**src/rtl/product_ram_reader_pkg.sv**
```systemverilog
// Shared constants and FSM encoding for the product RAM read sequencer.
package product_ram_reader_pkg;

  localparam int unsigned PramAddrW = 3;
  localparam int unsigned PramDataW = 8;
  localparam int unsigned PramDepth = 1 << PramAddrW;
  localparam int unsigned PramSumW  = 11;

  typedef enum logic [2:0] {
    StIdle    = 3'd0,
    StRead    = 3'd1,
    StCapture = 3'd2,
    StHold    = 3'd3,
    StDone    = 3'd4
  } state_e;

endpackage

```
**src/rtl/product_ram_reader_if.sv**
```systemverilog
// RAM read port plus the valid/ready entry stream of the product RAM reader.
interface product_ram_reader_if
  import product_ram_reader_pkg::*;
#(
  parameter int unsigned ADDR_W = PramAddrW,
  parameter int unsigned DATA_W = PramDataW
);

  logic [ADDR_W-1:0] ram_addr;
  logic              ram_rd_en;
  logic [DATA_W-1:0] ram_data;
  logic [DATA_W-1:0] out_data;
  logic [ADDR_W-1:0] out_addr;
  logic              out_valid;
  logic              out_ready;
  logic              out_last;

  // The reader masters both the RAM read port and the output stream.
  modport master (
    output ram_addr, ram_rd_en, out_data, out_addr, out_valid, out_last,
    input  ram_data, out_ready
  );

  modport slave (
    input  ram_addr, ram_rd_en, out_data, out_addr, out_valid, out_last,
    output ram_data, out_ready
  );

endinterface

```
**src/rtl/product_ram_reader.sv**
```systemverilog
// Sequential burst reader for the product RAM: one read outstanding, entries
// presented on a valid/ready stream with address, last flag and running sum.
module product_ram_reader
  import product_ram_reader_pkg::*;
#(
  parameter int unsigned ADDR_W = PramAddrW,
  parameter int unsigned DATA_W = PramDataW,
  parameter int unsigned SUM_W  = PramSumW
) (
  input  logic                clk,
  input  logic                rst,
  input  logic                start,
  input  logic [ADDR_W-1:0]   base_addr,
  input  logic [ADDR_W:0]     count,
  product_ram_reader_if.master bus,
  output logic                busy,
  output logic                done,
  output logic [SUM_W-1:0]    sum
);

  localparam int unsigned     Depth    = 1 << ADDR_W;
  localparam logic [ADDR_W:0] MaxCount = (ADDR_W + 1)'(Depth);
  localparam logic [ADDR_W:0] RemOne   = (ADDR_W + 1)'(1);
  localparam logic [ADDR_W-1:0] AddrOne = ADDR_W'(1);

  state_e            state_q, state_d;
  logic [ADDR_W-1:0] cur_addr_q, cur_addr_d;
  logic [ADDR_W:0]   remaining_q, remaining_d;
  logic [SUM_W-1:0]  sum_q, sum_d;
  logic [DATA_W-1:0] out_data_q, out_data_d;
  logic [ADDR_W-1:0] out_addr_q, out_addr_d;
  logic              out_last_q, out_last_d;
  logic              out_valid_q, out_valid_d;

  always_comb begin
    state_d     = state_q;
    cur_addr_d  = cur_addr_q;
    remaining_d = remaining_q;
    sum_d       = sum_q;
    out_data_d  = out_data_q;
    out_addr_d  = out_addr_q;
    out_last_d  = out_last_q;
    out_valid_d = out_valid_q;

    unique case (state_q)
      StIdle: begin
        if (start && (count != '0)) begin
          cur_addr_d  = base_addr;
          remaining_d = (count > MaxCount) ? MaxCount : count;
          sum_d       = '0;
          state_d     = StRead;
        end
      end
      StRead: state_d = StCapture;
      StCapture: begin
        // RAM data is only meaningful here, one cycle after the read strobe.
        out_data_d  = bus.ram_data;
        out_addr_d  = cur_addr_q;
        out_last_d  = (remaining_q == RemOne);
        out_valid_d = 1'b1;
        state_d     = StHold;
      end
      StHold: begin
        if (bus.out_ready) begin
          sum_d       = sum_q + SUM_W'(out_data_q);
          remaining_d = remaining_q - RemOne;
          cur_addr_d  = cur_addr_q + AddrOne;
          out_valid_d = 1'b0;
          out_last_d  = 1'b0;
          state_d     = (remaining_q == RemOne) ? StDone : StRead;
        end
      end
      StDone:  state_d = StIdle;
      default: state_d = StIdle;
    endcase
  end

  always_ff @(posedge clk or posedge rst) begin
    if (rst) begin
      state_q     <= StIdle;
      cur_addr_q  <= '0;
      remaining_q <= '0;
      sum_q       <= '0;
      out_data_q  <= '0;
      out_addr_q  <= '0;
      out_last_q  <= 1'b0;
      out_valid_q <= 1'b0;
    end else begin
      state_q     <= state_d;
      cur_addr_q  <= cur_addr_d;
      remaining_q <= remaining_d;
      sum_q       <= sum_d;
      out_data_q  <= out_data_d;
      out_addr_q  <= out_addr_d;
      out_last_q  <= out_last_d;
      out_valid_q <= out_valid_d;
    end
  end

  assign bus.ram_addr  = cur_addr_q;
  assign bus.ram_rd_en = (state_q == StRead);
  assign bus.out_data  = out_data_q;
  assign bus.out_addr  = out_addr_q;
  assign bus.out_last  = out_last_q;
  assign bus.out_valid = out_valid_q;
  assign busy          = (state_q != StIdle);
  assign done          = (state_q == StDone);
  assign sum           = sum_q;

endmodule

```
**src/flat_wrapper.sv**
```systemverilog
// flat-port wrapper written by rule: the top's interface ports become plain ports
module product_ram_reader_flat import product_ram_reader_pkg::*;
#(
  parameter int unsigned ADDR_W = PramAddrW,
  parameter int unsigned DATA_W = PramDataW,
  parameter int unsigned SUM_W  = PramSumW
)
  (clk, rst, start, base_addr, count, busy, done, sum, bus_ram_addr, bus_ram_rd_en, bus_out_data, bus_out_addr, bus_out_valid, bus_out_last, bus_ram_data, bus_out_ready);
  product_ram_reader_if #(.ADDR_W(ADDR_W), .DATA_W(DATA_W)) bus_i ();
  input  logic clk;
  input  logic rst;
  input  logic start;
  input  logic [ADDR_W-1:0] base_addr;
  input  logic [ADDR_W:0] count;
  output logic busy;
  output logic done;
  output logic [SUM_W-1:0] sum;
  output wire logic [$bits(bus_i.ram_addr)-1:0] bus_ram_addr;
  output wire logic [$bits(bus_i.ram_rd_en)-1:0] bus_ram_rd_en;
  output wire logic [$bits(bus_i.out_data)-1:0] bus_out_data;
  output wire logic [$bits(bus_i.out_addr)-1:0] bus_out_addr;
  output wire logic [$bits(bus_i.out_valid)-1:0] bus_out_valid;
  output wire logic [$bits(bus_i.out_last)-1:0] bus_out_last;
  input wire logic [$bits(bus_i.ram_data)-1:0] bus_ram_data;
  input wire logic [$bits(bus_i.out_ready)-1:0] bus_out_ready;
  assign bus_ram_addr = bus_i.ram_addr;
  assign bus_ram_rd_en = bus_i.ram_rd_en;
  assign bus_out_data = bus_i.out_data;
  assign bus_out_addr = bus_i.out_addr;
  assign bus_out_valid = bus_i.out_valid;
  assign bus_out_last = bus_i.out_last;
  assign bus_i.ram_data = bus_ram_data;
  assign bus_i.out_ready = bus_out_ready;
  product_ram_reader #(.ADDR_W(ADDR_W), .DATA_W(DATA_W), .SUM_W(SUM_W)) u_core (.clk(clk), .rst(rst), .start(start), .base_addr(base_addr), .count(count), .bus(bus_i), .busy(busy), .done(done), .sum(sum));
endmodule
```
**config.mk**
```make
export PLATFORM = ihp-sg13g2
export DESIGN_NAME = product_ram_reader_flat
export DESIGN_NICKNAME = d
export VERILOG_FILES = /design/src/rtl/product_ram_reader_pkg.sv /design/src/rtl/product_ram_reader_if.sv /design/src/rtl/product_ram_reader.sv /design/src/flat_wrapper.sv
export SDC_FILE = /design/constraint.sdc
export NUM_CORES = 1
export LEC_CHECK = 0
export ABC_AREA = 1
export BUFFER_PORTS_ARGS = -buffer_cell sg13g2_buf_2
export CORE_AREA = 18 18 100 103
export DETAILED_ROUTE_END_ITERATION = 10
export DIE_AREA = 0 0 118 121
export GPL_ROUTABILITY_DRIVEN = 0
export GPL_TIMING_DRIVEN = 0
export PLACE_DENSITY = 0.75
export SKIP_CTS_REPAIR_TIMING = 1
export SYNTH_ARGS = -nofsm -noshare
export SYNTH_HDL_FRONTEND = slang
export SYNTH_SLANG_ARGS = --single-unit
```
**constraint.sdc**
```tcl
create_clock -name clk -period 1.6 [get_ports clk]
set_clock_uncertainty 0.1 [all_clocks]
set_input_delay 0.08 -clock clk [delete_from_list [all_inputs] [get_ports clk]]
set_output_delay 0.08 -clock clk [all_outputs]
set_load 0.05 [all_outputs]
```
**ihp-sg13g2_excerpts/config.mk**
```make
# From ihp-sg13g2/config.mk (excerpt)
# The design's config.mk overrides what is set with ?=.
export DONT_USE_CELLS += \
sg13g2_lgcp_1 \
sg13g2_sighold \
sg13g2_slgcp_1 \
sg13g2_dfrbp_2
export IO_PLACER_V ?= Metal2
export IO_PLACER_H ?= Metal3
export CORE_MARGIN ?= 17.5
export PLACE_DENSITY ?= 0.65
export MIN_ROUTING_LAYER    ?= Metal2
export MAX_ROUTING_LAYER    ?= Metal5
```
**ihp-sg13g2_excerpts/tech.lef**
```lef
# From ihp-sg13g2/lef/sg13g2_tech.lef (excerpt)
LAYER Metal1
  TYPE ROUTING ;
  DIRECTION HORIZONTAL ;
  PITCH 0.42 ;
  WIDTH 0.16 ;
END Metal1
LAYER Metal2
  TYPE ROUTING ;
  DIRECTION VERTICAL ;
  PITCH 0.48 ;
  WIDTH 0.20 ;
END Metal2
LAYER Metal3
  TYPE ROUTING ;
  DIRECTION HORIZONTAL ;
  PITCH 0.42 ;
  WIDTH 0.20 ;
END Metal3
LAYER Metal4
  TYPE ROUTING ;
  DIRECTION VERTICAL ;
  PITCH 0.48 ;
  WIDTH 0.20 ;
END Metal4
LAYER Metal5
  TYPE ROUTING ;
  DIRECTION HORIZONTAL ;
  PITCH 0.42 ;
  WIDTH 0.20 ;
END Metal5
# From ihp-sg13g2/lef/sg13g2_stdcell.lef (excerpt)
SITE CoreSite
  CLASS CORE ;
  SIZE 0.48 BY 3.78 ;
END CoreSite
```
**ihp-sg13g2_excerpts/setRC.tcl**
```tcl
# From ihp-sg13g2/setRC.tcl (excerpt)
# Resistance in kohm and capacitance in pF, per um of wire. Final timing uses extracted values instead.
set_layer_rc -layer Metal2 -resistance 2.53519E-03 -capacitance 1.69121E-04
set_layer_rc -layer Metal3 -resistance 1.54329E-03 -capacitance 1.82832E-04
set_layer_rc -layer Metal4 -resistance 6.31424E-04 -capacitance 1.66454E-04
set_layer_rc -layer Metal5 -resistance 6.84051E-04 -capacitance 8.57431E-05
set_wire_rc -signal -resistance 2.07259E-03 -capacitance 1.73072E-04
set_wire_rc -clock -resistance 2.48603E-03 -capacitance 1.44812E-04
```
**ihp-sg13g2_excerpts/cells.lib**
```liberty
/* An excerpt, not the whole library; the values are those that the flow read. It holds, for a
   selection of cell families, the type with the most total area after synthesis of the first run.
   Some cells of the worst setup path after layout of the first run are included. Delay tables are
   given for some arcs of that path, cut to the rows and columns near its slews and loads. The other
   tables are samples, cut to their first index points. Other cells, attributes and tables are
   omitted. */
/* ihp-sg13g2/lib/sg13g2_stdcell_typ_1p20V_25C.lib */
library (sg13g2_stdcell_typ_1p20V_25C) {
  delay_model : table_lookup;
  capacitive_load_unit (1,pf);
  leakage_power_unit : "1pW";
  time_unit : "1ns";
  voltage_unit : "1V";
  nom_temperature : 25;
  nom_voltage : 1.2;
  operating_conditions (sg13g2_stdcell_typ_1p20V_25C) {
    process : 1;
    temperature : 25;
    voltage : 1.2;
  }
  power_lut_template (POWER_7x7ds1) {
    variable_1 : input_transition_time;
    variable_2 : total_output_net_capacitance;
  }
  lu_table_template (TIMING_DELAY_7x7ds1) {
    variable_1 : input_net_transition;
    variable_2 : total_output_net_capacitance;
  }
  power_lut_template (passive_POWER_7x1ds1) {
    variable_1 : input_transition_time;
  }
  cell (sg13g2_buf_4) {
    area : 14.5152;
    pin (X) {
      direction : "output";
      function : "A";
      timing () {
        related_pin : "A";
        timing_sense : positive_unate;
        timing_type : combinational;
        cell_fall (TIMING_DELAY_7x7ds1) {
          index_1 ("0.0186, 0.0966");
          index_2 ("0.001, 0.0936, 0.156");
          values ( \
            "0.0624446, 0.126646, 0.162059", \
            "0.0998451, 0.165055, 0.200625" \
          );
        }
      }
    }
    pin (A) {
      direction : "input";
      capacitance : 0.00370215;
      rise_capacitance : 0.0038592;
      fall_capacitance : 0.00354511;
    }
  }
  cell (sg13g2_dfrbpq_1) {
    area : 48.9888;
    cell_leakage_power : 510.516;
    pin (Q) {
      direction : "output";
      function : "IQ";
      timing () {
        related_pin : "CLK";
        timing_sense : non_unate;
        timing_type : rising_edge;
        cell_rise (TIMING_DELAY_7x7ds1) {
          index_1 ("0.0186, 0.0966");
          index_2 ("0.001, 0.0234");
          values ( \
            "0.156312, 0.221556", \
            "0.193883, 0.259702" \
          );
        }
      }
    }
    pin (CLK) {
      direction : "input";
      capacitance : 0.00276968;
      rise_capacitance : 0.00296935;
      fall_capacitance : 0.00253673;
      internal_power () {
        rise_power (passive_POWER_7x1ds1) {
          index_1 ("0.0186, 0.0966");
          values ( \
            "0.0110468, 0.0106605" \
          );
        }
      }
    }
    pin (D) {
      direction : "input";
      capacitance : 0.00141962;
      rise_capacitance : 0.00140953;
      fall_capacitance : 0.00142972;
    }
    pin (RESET_B) {
      direction : "input";
      capacitance : 0.00508666;
      rise_capacitance : 0.00509659;
      fall_capacitance : 0.00507838;
    }
    ff (IQ,IQN) {
      clear : "RESET_B'";
      clocked_on : "CLK";
      next_state : "D";
    }
  }
  cell (sg13g2_inv_1) {
    area : 5.4432;
    cell_leakage_power : 63.0032;
    pin (Y) {
      direction : "output";
      function : "!(A)";
    }
    pin (A) {
      direction : "input";
      capacitance : 0.00286745;
      rise_capacitance : 0.0029192;
      fall_capacitance : 0.00281571;
    }
  }
  cell (sg13g2_inv_2) {
    area : 7.2576;
    pin (Y) {
      direction : "output";
      function : "!(A)";
      timing () {
        related_pin : "A";
        timing_sense : negative_unate;
        timing_type : combinational;
        cell_fall (TIMING_DELAY_7x7ds1) {
          index_1 ("0.0186, 0.0966");
          index_2 ("0.001, 0.0468, 0.078");
          values ( \
            "0.0173028, 0.0716669, 0.106156", \
            "0.0342181, 0.117249, 0.15504" \
          );
        }
      }
    }
    pin (A) {
      direction : "input";
      capacitance : 0.00567488;
      rise_capacitance : 0.0057764;
      fall_capacitance : 0.00557335;
    }
  }
  cell (sg13g2_nand2_1) {
    area : 7.2576;
    cell_leakage_power : 81.2456;
    pin (Y) {
      direction : "output";
      function : "!(A*B)";
      internal_power () {
        related_pin : "B";
        rise_power (POWER_7x7ds1) {
          index_1 ("0.0186, 0.0966, 0.174");
          index_2 ("0.001, 0.0234");
          values ( \
            "0.00191815, 0.00206323", \
            "0.00176814, 0.00192937", \
            "0.00188254, 0.00186873" \
          );
        }
      }
    }
    pin (A) {
      direction : "input";
      capacitance : 0.00288593;
      rise_capacitance : 0.00292764;
      fall_capacitance : 0.00284422;
    }
    pin (B) {
      direction : "input";
      capacitance : 0.00297812;
      rise_capacitance : 0.00309603;
      fall_capacitance : 0.0028602;
    }
  }
  cell (sg13g2_nand2b_2) {
    area : 14.5152;
    pin (Y) {
      direction : "output";
      function : "!(!A_N*B)";
      timing () {
        related_pin : "B";
        timing_sense : negative_unate;
        timing_type : combinational;
        cell_fall (TIMING_DELAY_7x7ds1) {
          index_1 ("0.0186, 0.0966");
          index_2 ("0.001, 0.0468");
          values ( \
            "0.0274965, 0.129096", \
            "0.0485484, 0.170376" \
          );
        }
      }
    }
    pin (A_N) {
      direction : "input";
      capacitance : 0.00219968;
      rise_capacitance : 0.00223209;
      fall_capacitance : 0.00216728;
    }
    pin (B) {
      direction : "input";
      capacitance : 0.00561566;
      rise_capacitance : 0.00570838;
      fall_capacitance : 0.00552294;
    }
  }
  cell (sg13g2_nor2_2) {
    area : 10.8864;
    pin (Y) {
      direction : "output";
      function : "!(A+B)";
      timing () {
        related_pin : "A";
        timing_sense : negative_unate;
        timing_type : combinational;
        cell_rise (TIMING_DELAY_7x7ds1) {
          index_1 ("0.0186, 0.0966");
          index_2 ("0.001, 0.0234, 0.039");
          values ( \
            "0.0393946, 0.106203, 0.15156", \
            "0.0627281, 0.136898, 0.183051" \
          );
        }
      }
    }
    pin (A) {
      direction : "input";
      capacitance : 0.00580332;
      rise_capacitance : 0.0057576;
      fall_capacitance : 0.00584904;
    }
    pin (B) {
      direction : "input";
      capacitance : 0.00560432;
      rise_capacitance : 0.00575112;
      fall_capacitance : 0.00545751;
    }
  }
  cell (sg13g2_nor2b_1) {
    area : 9.072;
    pin (Y) {
      direction : "output";
      function : "!(A+!B_N)";
      timing () {
        related_pin : "B_N";
        timing_sense : positive_unate;
        timing_type : combinational;
        cell_fall (TIMING_DELAY_7x7ds1) {
          index_1 ("0.0186, 0.0966, 0.174");
          index_2 ("0.001, 0.0234, 0.039");
          values ( \
            "0.0589287, 0.112919, 0.147915", \
            "0.0923238, 0.147495, 0.182569", \
            "0.113054, 0.169206, 0.204346" \
          );
        }
      }
    }
    pin (A) {
      direction : "input";
      capacitance : 0.00292348;
      rise_capacitance : 0.00299738;
      fall_capacitance : 0.00284958;
    }
    pin (B_N) {
      direction : "input";
      capacitance : 0.00226593;
      rise_capacitance : 0.00229613;
      fall_capacitance : 0.00223574;
    }
  }
  cell (sg13g2_o21ai_1) {
    area : 9.072;
    cell_leakage_power : 126.64;
    pin (Y) {
      direction : "output";
      function : "!((A1+A2)*B1)";
      timing () {
        related_pin : "A1";
        timing_sense : negative_unate;
        timing_type : combinational;
        cell_rise (TIMING_DELAY_7x7ds1) {
          index_1 ("0.0186, 0.0966, 0.174");
          index_2 ("0.001, 0.0234");
          values ( \
            "0.0668415, 0.223627", \
            "0.0953483, 0.256032", \
            "0.113884, 0.283765" \
          );
        }
      }
    }
    pin (A1) {
      direction : "input";
      capacitance : 0.00337155;
      rise_capacitance : 0.00346418;
      fall_capacitance : 0.00327892;
    }
    pin (A2) {
      direction : "input";
      capacitance : 0.0033406;
      rise_capacitance : 0.00352754;
      fall_capacitance : 0.00315366;
    }
    pin (B1) {
      direction : "input";
      capacitance : 0.00320963;
      rise_capacitance : 0.00329962;
      fall_capacitance : 0.00311964;
    }
  }
}
```
Yosys cells after proc, flatten, opt, wreduce, memory -nomap -nowiden

Cells that the tools add are included.
Widths: inputs -> output; s select.

Register bits after elaboration: 34
Input port bits: 19
Output and inout port bits: 30
Word-level logic and storage cells: 45

$add $sub $neg: 3
Magnitude comparators: 1
Eq/ne operators: 7
Multiplexer cells: 17
Reduce and logical (&&, ||, !) cells: 9

Operators with widths:

| operator            | count |
|---|---|
| $mux 11             | 2 |
| $pmux 11 s2         | 1 |
| $mux 3              | 5 |
| $mux 4              | 3 |
| $pmux 3 s4          | 1 |
| $add 11x8->11       | 1 |
| $pmux 4 s2          | 1 |
| $eq 3x2->1 const B  | 2 |
| $pmux 3 s2          | 1 |
| $eq 4x1->1 const B  | 1 |
| $gt 4x4->1 const B  | 1 |
| $pmux 1 s2          | 2 |
| $reduce_and 2->1    | 2 |
| $reduce_bool 2->1   | 2 |
| $reduce_bool 4->1   | 1 |
| $sub 4x1->4 const B | 1 |
| $add 3x1->3 const B | 1 |
| $eq 3x1->1 const B  | 1 |
| $eq 3x3->1 const B  | 1 |
| $logic_not 3->1     | 1 |
| $reduce_and 3->1    | 1 |
| $reduce_bool 3->1   | 1 |
| $ne 2x1->1 const B  | 1 |
| $ne 2x2->1 const B  | 1 |
| other kinds (2)     | 2 |

Logic depth before layout (Yosys ltp)

Gate-level depths: netlist of the first run.

Depth after elaboration: 4
Gate-level depth with buffers: 14
Mapped depth without buffers: 14

Worst setup path before layout of the first run

OpenSTA, ideal clock, no wires.

Path type: reg2reg
From: register u_core.out_data_q[0], in the netlist u_core.bus.out_data[0]
To: register u_core.sum_q[10], in the netlist u_core.sum[10]
Library setup time: 0.118 ns
Data arrival time: 1.348 ns
Data required time: 1.382 ns
Path slack: 0.034 ns
Stages on the path, launching flop included: 15
Path buffers: 0
Clock period less this slack: 1.566 ns
Cell sequence: dfrbpq_1 nand2_2 o21ai_1 nand2_1 nand2_2 nand2_2 nand2_2 nand3_1 nand2_2 nand2_2 nand2_1 nand2_2 nor2_1 nand3_1 nor2b_1

Cells in the longest elaborated chain, start to end: 3

RTL lines:

| item                   | line                     | source |
|---|---|---|
| start, declared        | product_ram_reader.sv:30 | `logic [DATA_W-1:0] out_data_q, out_data_d;` |
| start signal, assigned | product_ram_reader.sv:93 | `out_data_q <= out_data_d;` |
| $add 11x8->11          | product_ram_reader.sv:65 | `sum_d = sum_q + SUM_W'(out_data_q);` |
| $mux 11                | product_ram_reader.sv:64 | `if (bus.out_ready) begin` |
| $pmux 11 s2            | product_ram_reader.sv:45 | `unique case (state_q)` |
| end signal, assigned   | product_ram_reader.sv:92 | `sum_q <= sum_d;` |
| end, declared          | product_ram_reader.sv:29 | `logic [SUM_W-1:0] sum_q, sum_d;` |

Every way passes these cells. The select of a mux whose other input is x is not followed.
A chain may end at the register's enable or synchronous reset.

Final worst setup path of the first run

From: register u_core.state_q[1]
To: register u_core.sum_q[6], in the netlist u_core.sum[6]

Cells in the longest elaborated chain, start to end: 3
Elaborated cells between the ends (all ways): 7
Those cells by class: eq/ne: 3; mux: 1; reduce/logical: 3

RTL lines:

| item                                                 | line                     | source |
|---|---|---|
| start, declared                                      | product_ram_reader.sv:26 | `state_e state_q, state_d;` |
| start signal, assigned                               | product_ram_reader.sv:80 | `state_q <= StIdle;` |
| start signal, assigned                               | product_ram_reader.sv:89 | `state_q <= state_d;` |
| $eq 3x2->1 / $logic_not 3->1 (equally long branches) | product_ram_reader.sv:45 |  |
| $ne 2x2->1 (no source line) (tied with other cells)  | n/a                      |  |
| $reduce_and 3->1 (no source line)                    | n/a                      |  |

Parallel ways exist; a longest one is shown, timed or not.

The excerpt's cells in the synthesized netlist of the first run

Cells by type:

| cell                          | count | area (um2) |
|---|---|---|
| dfrbpq_1                      | 34    | 1665.6 |
| nand2_1                       | 32    | 232.2 |
| o21ai_1                       | 22    | 199.6 |
| inv_1                         | 26    | 141.5 |
| nor2_2                        | 4     | 43.5 |
| nor2b_1                       | 4     | 36.3 |
| inv_2                         | 4     | 29.0 |
| buf_4                         | 1     | 14.5 |
| nand2b_2                      | 1     | 14.5 |
| types not in the excerpt (19) | 82    | 863.5 |
| all cells                     | 210   | 3240.4 |

Worst setup path after layout of the first run, arc by arc

Extracted parasitics: loads include the wires, and delays are computed at the effective capacitance, not at the whole load.

Path type: reg2reg
Launch clock arrival: 0.2206 ns

Arc by arc:

| cell     | arc    | transitions | input wire delay (ns) | slew at the input (ns) | load (pF) | arc delay (ns) |
|---|---|---|---|---|---|---|
| dfrbpq_1 | CLK->Q | rise->rise  | 0.0000                | 0.0403                 | 0.0100    | 0.1929 |
| inv_2    | A->Y   | rise->fall  | 0.0001                | 0.0499                 | 0.0139    | 0.0426 |
| nor2_2   | A->Y   | fall->rise  | 0.0002                | 0.0316                 | 0.0155    | 0.0873 |
| inv_2    | A->Y   | rise->fall  | 0.0002                | 0.0850                 | 0.0127    | 0.0519 |
| nor2_2   | A->Y   | fall->rise  | 0.0001                | 0.0357                 | 0.0124    | 0.0794 |
| buf_8    | A->X   | rise->rise  | 0.0000                | 0.0725                 | 0.0152    | 0.0876 |
| nand2b_2 | B->Y   | rise->fall  | 0.0002                | 0.0235                 | 0.0155    | 0.0614 |
| nor2b_1  | B_N->Y | fall->fall  | 0.0001                | 0.0589                 | 0.0059    | 0.0882 |
| inv_2    | A->Y   | fall->rise  | 0.0000                | 0.0385                 | 0.0104    | 0.0370 |
| nor2_1   | B->Y   | rise->fall  | 0.0001                | 0.0310                 | 0.0102    | 0.0481 |
| nor2_2   | A->Y   | fall->rise  | 0.0001                | 0.0486                 | 0.0189    | 0.1038 |
| buf_8    | A->X   | rise->rise  | 0.0002                | 0.0939                 | 0.0252    | 0.1019 |
| inv_4    | A->Y   | rise->fall  | 0.0004                | 0.0288                 | 0.0182    | 0.0294 |
| buf_4    | A->X   | fall->fall  | 0.0002                | 0.0211                 | 0.0177    | 0.0751 |
| buf_4    | A->X   | fall->fall  | 0.0002                | 0.0277                 | 0.0486    | 0.0995 |
| o21ai_1  | A1->Y  | fall->rise  | 0.0004                | 0.0506                 | 0.0022    | 0.0870 |

Data arrival time: 1.4958 ns
Data required time: 1.5968 ns
Path slack: 0.1010 ns

==> reports/metrics.cfg, run 1 <==
[sta]
period_needed_ns = 1.50
hold_viol_final = 0
drv_fanout = 0
setup_viol = 0
slew_viol_final = 0
finalCritPeriodShare_pct = 93.7
worst_pin_slew_ns = 0.269
timing.fmax_mhz = 667
slew_headroom_pct = 89.3
hold_ws_ns = 0.0254

[detailed_routing]
drc_errors = 0
wl_per_cell_um = 21.1
vias = 1659
dr.first_iter.drc_count = 71
route.antenna.remaining_nets = 0
firstDrtPassIters = 4
routed_wl_mm = 6.54
via_per_inst = 5.35

[yosys]
synthTopCellsByArea = dfrbpq_1, nand2_1, o21ai_1
syn_area_um2 = 3240
synth_top_area_share_pct = 51.4
synth_top_area_cell = dfrbpq_1
ys_warn_count = 1
synth_cells = 210
syn_area_per_cell_um2 = 15.4
synth_most_common_cell = dfrbpq_1
synth-seq-area-share_pct = 51.4
synth_ff_type = dfrbpq_1
synth.distinct_cells = 28
synth_common_cells = dfrbpq_1, nand2_1, inv_1
synth_fp_nets = 229
synth-seq-cells = 34

[cts]
clock_path_buffers = 2
cts_tree = built
ctsHtreeMaxLevel = 3
cts-root-buf = buf_4
cts_buffers = 9
insertion_delay_ns = 0.22
cts.clk_slew.worst_paths_ns = 0.04
cts_num_sinks = 34

[floorplan]
pin_count = 49
die_height_um = 121
nWellTaps = 0
initial_core_util_pct = 47.8
rows = 22
die_area_um2 = 14300
die_x_um = 118
core_um2 = 6790

[finish]
syn2layout_area_growth_pct = 32.8
fillers = 361
final_net_count = 325
diodes = 0
seq_area_um2 = 1670
fin_cells = 310
multiInputGateArea_um2 = 1380
drive_above_1_share_pct = 27.7

[critical_path]
critPathKind = reg2reg
crit_path_end_kind = flip-flop
critPathMaxFanout = 8
ff2ff_setup_slack_ns = 0.10
critPathRequiredTime_ns = 1.60
crit_arrival_ns = 1.50
worst_setup_path_start_kind = flip-flop

[pwr]
pwr_density_cell_nw_per_um2 = 1080
ir_worst_vdd_mv = 15.9
power_leakage_nw = 183

[grt]
antenna_found_initial = 0
metal4_usage_pct = 0
use_metal3_pct = 11.1
grt_pass1_wl_mm = 10.1
grt_max_degree = 9
grt_usage_pct = 6.58
busiest_layer = Metal2
use_metal2_pct = 15.9
first_global_vias = 1618
grt_overflow = 0

[run_status]
status = completed

[run]
max_cap_violations = 0

[placement]
dp_hpwl_mm = 4.94
dp_cells = 267
port_buffers = 48

[worst_hold_path]
holdCritPathClass = in2reg

## where the power goes
| part | total (W) | switching, W | internal (W) |
|---|---|---|---|
| clock | 0.000430 | 0.000213 | 0.000217 |
| sequential | 0.00191 | 0.000197 | 0.00171 |
| combinational | 0.00232 | 0.00144 | 0.000880 |
| total | 0.00466 | 0.00185 | 0.00281 |
## layout by cell type, fill, tap and decap left out
cell type and count:
nor2_1 11, inv_2 5, nor3_1 3, buf_2 49, nand2b_2 1, a21oi_1 15, a22oi_1 4, dfrbpq_1 31
nand3_1 10, nor2_2 6, nand2_2 8, nor2b_1 4, inv_4 1, o21ai_1 22, buf_8 2, buf_4 11
or3_1 1, mux2_1 7, nand4_1 2, dlygate4sd3_1 15, buf_1 19, inv_1 31, nand2b_1 5, nand3b_1 3
dfrbpq_2 3, xnor2_1 1, and3_1 1, a221oi_1 1, nand2_1 31, xor2_1 3, a21o_1 3, or2_1 1
## kinds of logic (layout without fill, tap and decap cells)
kind of cell / after synthesis / count (layout) / share of synthesized area (%)
simple gates: 87 / 87 / 23.3
compound gates: 45 / 45 / 13.3
flops: 34 / 34 / 51.4
buf+inv: 33 / 133 / 6.27
mux: 7 / 7 / 3.92
xor+xnor: 4 / 4 / 1.79
## layer usage
metal   part of all wire [%]  wire length [um]  vias to the layer above
Metal5                     0                 0                        -
Metal3                    47              3050                        8
Metal1                     -                 -                      912
Metal2                    53              3450                      739
Metal4                  0.60                39                        0
## stage by stage
stage | power, W | setup WS (ns) | util [%] | instance area (um^2) | TNS (ns)
after floorplan | 0.00344 | 0.0337 | - | 3240 | 0
after global placement | 0.00395 | -0.0313 | 54.2 | 3680 | -0.220
after detailed placement | 0.00402 | -0.340 | 55.1 | 3740 | -3.11
after CTS | 0.00445 | -0.346 | 57.5 | 3900 | -3.41
after global routing | 0.00495 | -0.0207 | 63.4 | 4300 | -0.0366
final | 0.00466 | 0.101 | 63.4 | 4300 | 0
## critical path: stages (launching register included)
cell	delay [ns]
dfrbpq_1	0.19
inv_2	0.04
nor2_2	0.09
inv_2	0.05
nor2_2	0.08
buf_8	0.09
nand2b_2	0.06
nor2b_1	0.09
inv_2	0.04
nor2_1	0.05
nor2_2	0.10
buf_8	0.10
inv_4	0.03
buf_4	0.08
buf_4	0.10
o21ai_1	0.09
## area by class of cell
type                            instances  share of cell area [%]
Clock inverter                          6                   0.759
Multi-Input combinational cell        143                    32.1
Clock buffer                            9                    3.04
Timing Repair Buffer                   85                    20.5
Buffer                                  2                   0.506
Sequential cell                        34                    38.8
Inverter                               31                    4.26
## worst paths after layout
| kind | endpoint | cells after the start | startpoint |
|---|---|---|---|
| max reg2reg | u_core.sum[6] | 15 | u_core.state_q[1] |
| max | u_core.sum[6] | 15 | u_core.state_q[1] |
| max in group asynchronous | u_core.bus.ram_addr[2] | 4 | rst |
| min in group asynchronous | u_core.sum[5] | 3 | rst |
| min reg2reg | u_core.bus.out_last | 2 | u_core.bus.out_last |
| min | u_core.remaining_q[1] | 4 | count[1] |
## flip-flops by register name, summed over array words and instances, names as in the netlist
signal                flops
u_core.bus.ram_addr       3
u_core.bus.out_addr       3
u_core.bus.out_valid      1
u_core.bus.out_data       8
u_core.state_q            3
u_core.sum               11
u_core.remaining_q        4
u_core.bus.out_last       1
No activity file was read; power rests on OpenSTA's default activity.
==> run 2, diff against run 1 <==
PLACE_DENSITY = 0.87   (was 0.75)
SLEW_MARGIN = 10   (was not set)
==> reports/metrics.cfg, run 2 (synthesis results as in run 1) <==
[pwr]
ir_worst_vdd_mv = 10.6  ; -33%
finalPower_w = 0.00473  ; +1.5%
power_leakage_nw = 181  ; -1.1%
pwr_density_cell_nw_per_um2 = 1090  ; +0.79%

[worst_hold_path]
min-delay-start = base_addr[2]
holdPathStages = 3  ; -1
min_to = u_core.bus.ram_addr[2]
holdCritPathClass = in2reg

[grt]
first_global_vias = 1605  ; -0.80%
grt_usage_pct = 6.64  ; +0.058 points
grt_overflow = 0  ; unchanged
grt_pass1_wl_mm = 10.2  ; +1.4%
antenna_found_initial = 0  ; unchanged
grt_max_degree = 9  ; unchanged

[detailed_routing]
firstDrtPassIters = 6  ; +2
route.antenna.remaining_nets = 0  ; unchanged
vias = 1817  ; +9.5%
dr.first_iter.drc_count = 130  ; +83%
routed_wl_mm = 7.33  ; +12%
drc_errors = 0  ; unchanged
via_per_inst = 5.71  ; +6.8%
wl_per_cell_um = 23.0  ; +9.3%

[placement]
port_buffers = 48  ; unchanged
place_ws_ns = -0.358  ; -0.0178 ns
placed_area_um2 = 3750  ; +0.19%
dp_hpwl_mm = 5.26  ; +6.6%

[critical_path]
critPathMaxStageDelay_ns = 0.20  ; about the same
worst-path-buf-inv = 7  ; -1
critPathKind = reg2reg
crit_arrival_ns = 1.56  ; +0.06 ns
startpoint = u_core.state_q[1]
r2r_start = u_core.state_q[1]
worstRegToRegCells = 13  ; -2
r2r_end = u_core.bus.ram_addr[2]
path_cells = inv_2 > nor2_2 > inv_2 > nor2_2 > buf_8 > buf_1 > inv_2 > nor2_2 > buf_1 > inv_2 > o21ai_1 > nor2_1 > a21oi_1
critPathRequiredTime_ns = 1.60  ; about the same
path_delay_family = buffers and inverters
slowest_stage = dfrbpq_1
crit_path_end_kind = flip-flop
critPathMaxFanout = 7  ; -1
path_common_cell = inv_2
worst_setup_path_start_kind = flip-flop
ff2ff_setup_slack_ns = 0.05  ; -0.05 ns

[sta]
hold_ws_ns = -0.00369  ; -0.0291 ns
slew_headroom_pct = 90.2  ; +0.93 points
worst_pin_slew_ns = 0.246  ; -0.0234 ns
rsz0062_at_grt = true
timing.final.ws_setup_ns = 0.0464  ; -0.0546 ns
setup_viol = 0  ; unchanged
finalCritPeriodShare_pct = 97.1  ; +3.4 points
drv_fanout = 0  ; unchanged
slew_viol_final = 0  ; unchanged
period_needed_ns = 1.55  ; +0.0546 ns
hold_viol_final = 1  ; +1
timing.fmax_mhz = 644  ; -3.5%

[floorplan]
rows = 22  ; unchanged
pin_count = 49  ; unchanged
die_area_um2 = 14300  ; unchanged
nWellTaps = 0  ; unchanged
die_height_um = 121  ; unchanged
core_um2 = 6790  ; unchanged
die_x_um = 118  ; unchanged
initial_core_util_pct = 47.8  ; unchanged

[cts]
cts.clk_slew.worst_paths_ns = 0.04  ; about the same
ctsHtreeMaxLevel = 3  ; unchanged
cts_num_sinks = 34  ; unchanged
clock_path_buffers = 2  ; unchanged
cts_buffers = 9  ; unchanged
insertion_delay_ns = 0.22  ; about the same
cts-root-buf = buf_4
cts_tree = built

[finish]
final_net_count = 333  ; +2.5%
final_area_um2 = 4330  ; +0.72%
largest_reg_flops = 11  ; unchanged
mostFrequentLayoutCells = buf_2, inv_1, buf_1, nand2_1, dfrbpq_1
drive_above_1_share_pct = 27.0  ; -0.70 points
final_common_cell = buf_2
diodes = 0  ; unchanged
final_core_util_pct = 63.9  ; +0.45 points
syn2layout_area_growth_pct = 33.8

[run]
max_cap_violations = 0  ; unchanged

[run_status]
status = finished with violations
violations = negative hold slack

==> run 2: through the flow <==
step           cells  hold slack (ns)  TNS [ns]
2_1_floorplan    210           0.0794         0
4_1_cts          283          -0.0836     -3.87
5_1_grt          318         -0.00102    -0.337
3_3_place_gp     258            0.147         0
3_5_place_dp     268            0.151     -3.43
6_report         318         -0.00369         0
==> run 2: report_power, final <==
group          internal (W)  switching (W)  total [W]
sequential          0.00172       0.000211    0.00193
clock              0.000217       0.000206   0.000423
combinational      0.000888        0.00149    0.00238
==> run 2: how the worst max path moves through the flow <==
stage	endpoint	slack, ns	cells past startpoint
2_1_floorplan	u_core.sum[10]	0.03	14
4_1_cts	u_core.sum[9]	-0.39	14
6_report	u_core.bus.ram_addr[2]	0.05	13
5_1_grt	u_core.bus.ram_addr[2]	-0.09	13
3_3_place_gp	u_core.sum[9]	0.01	12
3_5_place_dp	u_core.remaining_q[1]	-0.36	15
==> run 2: worst min-delay path: stages <==
cell and delay [ns]:
buf_2 0.06, o21ai_1 0.09, a21oi_1 0.06
==> run 2: per-layer routing <==
layer   part of all wire (%)  global-route usage, %  wire (um)  vias to the layer above
Metal1                     -                      -          -                      934
Metal2                    52                   17.4       3830                      803
Metal3                    41                   10.2       3040                       80
Metal4                   6.3                      0        460                        0
Metal5                     0                      0          0                        -
==> run 2: cell type report <==
type,count,area [um^2]
repair buffers,93,911
inverters,31,183
clock buffers,9,131
plain buffers,2,21.8
clock inverters,6,32.7
flip-flops and latches,34,1670
multi-input cells,143,1380
fillers,350,2450
==> run 3, diff against run 2 <==
CORE_AREA = 18 18 104 107   (was 18 18 100 103)
DIE_AREA = 0 0 122 125   (was 0 0 118 121)
PLACE_DENSITY = 0.81   (was 0.87)
==> reports/metrics.cfg, run 3 (synthesis results as in run 1) <==
[placement]
dp_cells = 267  ; -0.37%
placed_area_um2 = 3740  ; -0.19%
port_buffers = 48  ; unchanged
dp_hpwl_mm = 5.15  ; -2.2%

[worst_hold_path]
holdCritPathClass = in2reg

[sta]
period_needed_ns = 1.58  ; +0.0256 ns
worst_pin_slew_ns = 0.268  ; +0.0224 ns
slew_headroom_pct = 89.3  ; -0.89 points
timing.fmax_mhz = 633  ; -1.6%
finalCritPeriodShare_pct = 98.7  ; +1.6 points
rsz0062_at_grt = true
hold_viol_final = 0  ; -1
drv_fanout = 0  ; unchanged
setup_viol = 0  ; unchanged
slew_viol_final = 0  ; unchanged

[detailed_routing]
drt-metal2-wl_mm = 3.76  ; -1.8%
drc_errors = 0  ; unchanged
routed_wl_mm = 6.97  ; -4.9%
dr.first_iter.drc_count = 89  ; -32%
wl_metal4_um = 178  ; -61%
firstDrtPassIters = 5  ; -1
vias = 1693  ; -6.8%
route.antenna.remaining_nets = 0  ; unchanged
dr_wl_metal3_mm = 3.03  ; -0.30%
wl_per_cell_um = 22.2  ; -3.7%
via_per_inst = 5.39  ; -5.6%

[pwr]
pwr_density_cell_nw_per_um2 = 1090  ; -0.51%
swShare_pct = 39.8  ; -0.53 points
power_leakage_nw = 222  ; +23%
combPwrFrac_pct = 50.1  ; -0.2 points
ir_worst_vdd_mv = 5.36  ; -50%
switching_power_w = 0.00187  ; -1.8%
intPower_w = 0.00283  ; +0.37%
p_clk_share_pct = 9.2  ; +0.3 points
finalPower_w = 0.00471  ; -0.51%
seqPwrFrac_pct = 40.7  ; about the same

[finish]
final_area_um2 = 4330  ; unchanged
fillers = 411  ; +17%
final_net_count = 329  ; -1.2%
syn2layout_area_growth_pct = 33.8  ; unchanged
final_common_cell = buf_2
fin_cells = 314  ; -1.3%
drive_above_1_share_pct = 27.7  ; +0.66 points
largest_reg_flops = 11  ; unchanged
mostFrequentLayoutCells = buf_2, inv_1, nand2_1, dfrbpq_1
diodes = 0  ; unchanged

[critical_path]
critPathRequiredTime_ns = 1.59  ; about the same
critPathKind = reg2reg
critPathMaxFanout = 8  ; +1
worst_setup_path_start_kind = flip-flop
crit_path_end_kind = flip-flop
crit_arrival_ns = 1.57  ; about the same
ff2ff_setup_slack_ns = 0.02  ; -0.03 ns

[grt]
first_global_vias = 1662  ; +3.6%
grt_overflow = 0  ; unchanged
grt_usage_pct = 6.21  ; -0.43 points
grt_pass1_wl_mm = 10.3  ; +0.64%
antenna_found_initial = 0  ; unchanged
grt_max_degree = 9  ; unchanged

[floorplan]
die_height_um = 125  ; +3.3%
die_area_um2 = 15300  ; +6.8%
nWellTaps = 0  ; unchanged
die_x_um = 122  ; +3.4%
core_um2 = 7430  ; +9.5%
pin_count = 49  ; unchanged
initial_core_util_pct = 43.6  ; -4.1 points
rows = 23  ; +4.5%

[cts]
ctsHtreeMaxLevel = 3  ; unchanged
cts-root-buf = buf_4
cts_num_sinks = 34  ; unchanged
insertion_delay_ns = 0.23  ; about the same
cts_tree = built
cts_buffers = 9  ; unchanged
clock_path_buffers = 2  ; unchanged
cts.clk_slew.worst_paths_ns = 0.04  ; about the same

[run_status]
status = completed

[run]
max_cap_violations = 0  ; unchanged

[run 3: cell types whose count changed in the layout (fill, tap and decap cells not counted)]
cell and delta:
dlygate4sd3_1 +3, dfrbpq_1 +1, buf_2 +2, buf_1 -9
dfrbpq_2 -1
[run 3: through the flow]
stage / setup TNS (ns) / worst slack [ns] / util (%) / hold WS (ns)
floorplan: 0 / 0.0337 / - / 0.0794
global placement: -0.00166 / -0.00166 / 49.5 / 0.147
detailed placement: -3.53 / -0.363 / 50.4 / 0.148
CTS: -4.02 / -0.400 / 52.6 / -0.0919
global route: -0.437 / -0.0664 / 58.4 / 0.00416
finish: 0 / 0.0209 / 58.4 / 0.0144
[run 3: layout make-up]
| type | count | area [um^2] | area share (%) |
|---|---|---|---|
| plain buffers | 2 | 21.8 | 0.502 |
| flip-flops and latches | 34 | 1670 | 38.6 |
| clock buffers | 9 | 131 | 3.01 |
| multi-input cells | 143 | 1380 | 31.9 |
| repair buffers | 89 | 913 | 21.1 |
| inverters | 31 | 183 | 4.23 |
| clock inverters | 6 | 32.7 | 0.753 |
[run 3: power by group through the flow]
stage	logic, W	registers, W	clock network [W]
floorplan	0.00107	0.00237	0
global placement	0.00203	0.00191	0
detailed placement	0.00210	0.00192	0
CTS	0.00211	0.00191	0.000438
global route	0.00257	0.00196	0.000477
finish	0.00236	0.00192	0.000432
[run 3: critical path, cell delays in order (launching register included)]
cell	delay (ns)
dfrbpq_2	0.19
inv_2	0.04
nor2_2	0.08
inv_2	0.05
nor2_2	0.10
buf_8	0.10
nand2b_2	0.07
nor2b_1	0.10
inv_2	0.04
nor2_1	0.06
nor2_2	0.11
buf_8	0.10
inv_4	0.03
buf_4	0.07
buf_4	0.10
o21ai_1	0.10
[run 3: worst paths after layout]
check,startpoint,end,cells past startpoint
min in group asynchronous,rst,u_core.sum[0],3
min,bus_out_ready,u_core.state_q[1],3
max in group asynchronous,rst,u_core.bus.out_data[7],5
max reg2reg,u_core.state_q[1],u_core.remaining_q[1],15
min reg2reg,u_core.bus.out_addr[0],u_core.bus.out_addr[0],2
max,u_core.state_q[1],u_core.remaining_q[1],15
[run 3: per-layer routing]
metal   share of wire [%]  GRT usage, %  up-vias
Metal1                  -             -      924
Metal2                 54          15.2      737
Metal3                 43          10.1       32
Metal4                2.6             0        0
Metal5                  0             0        -
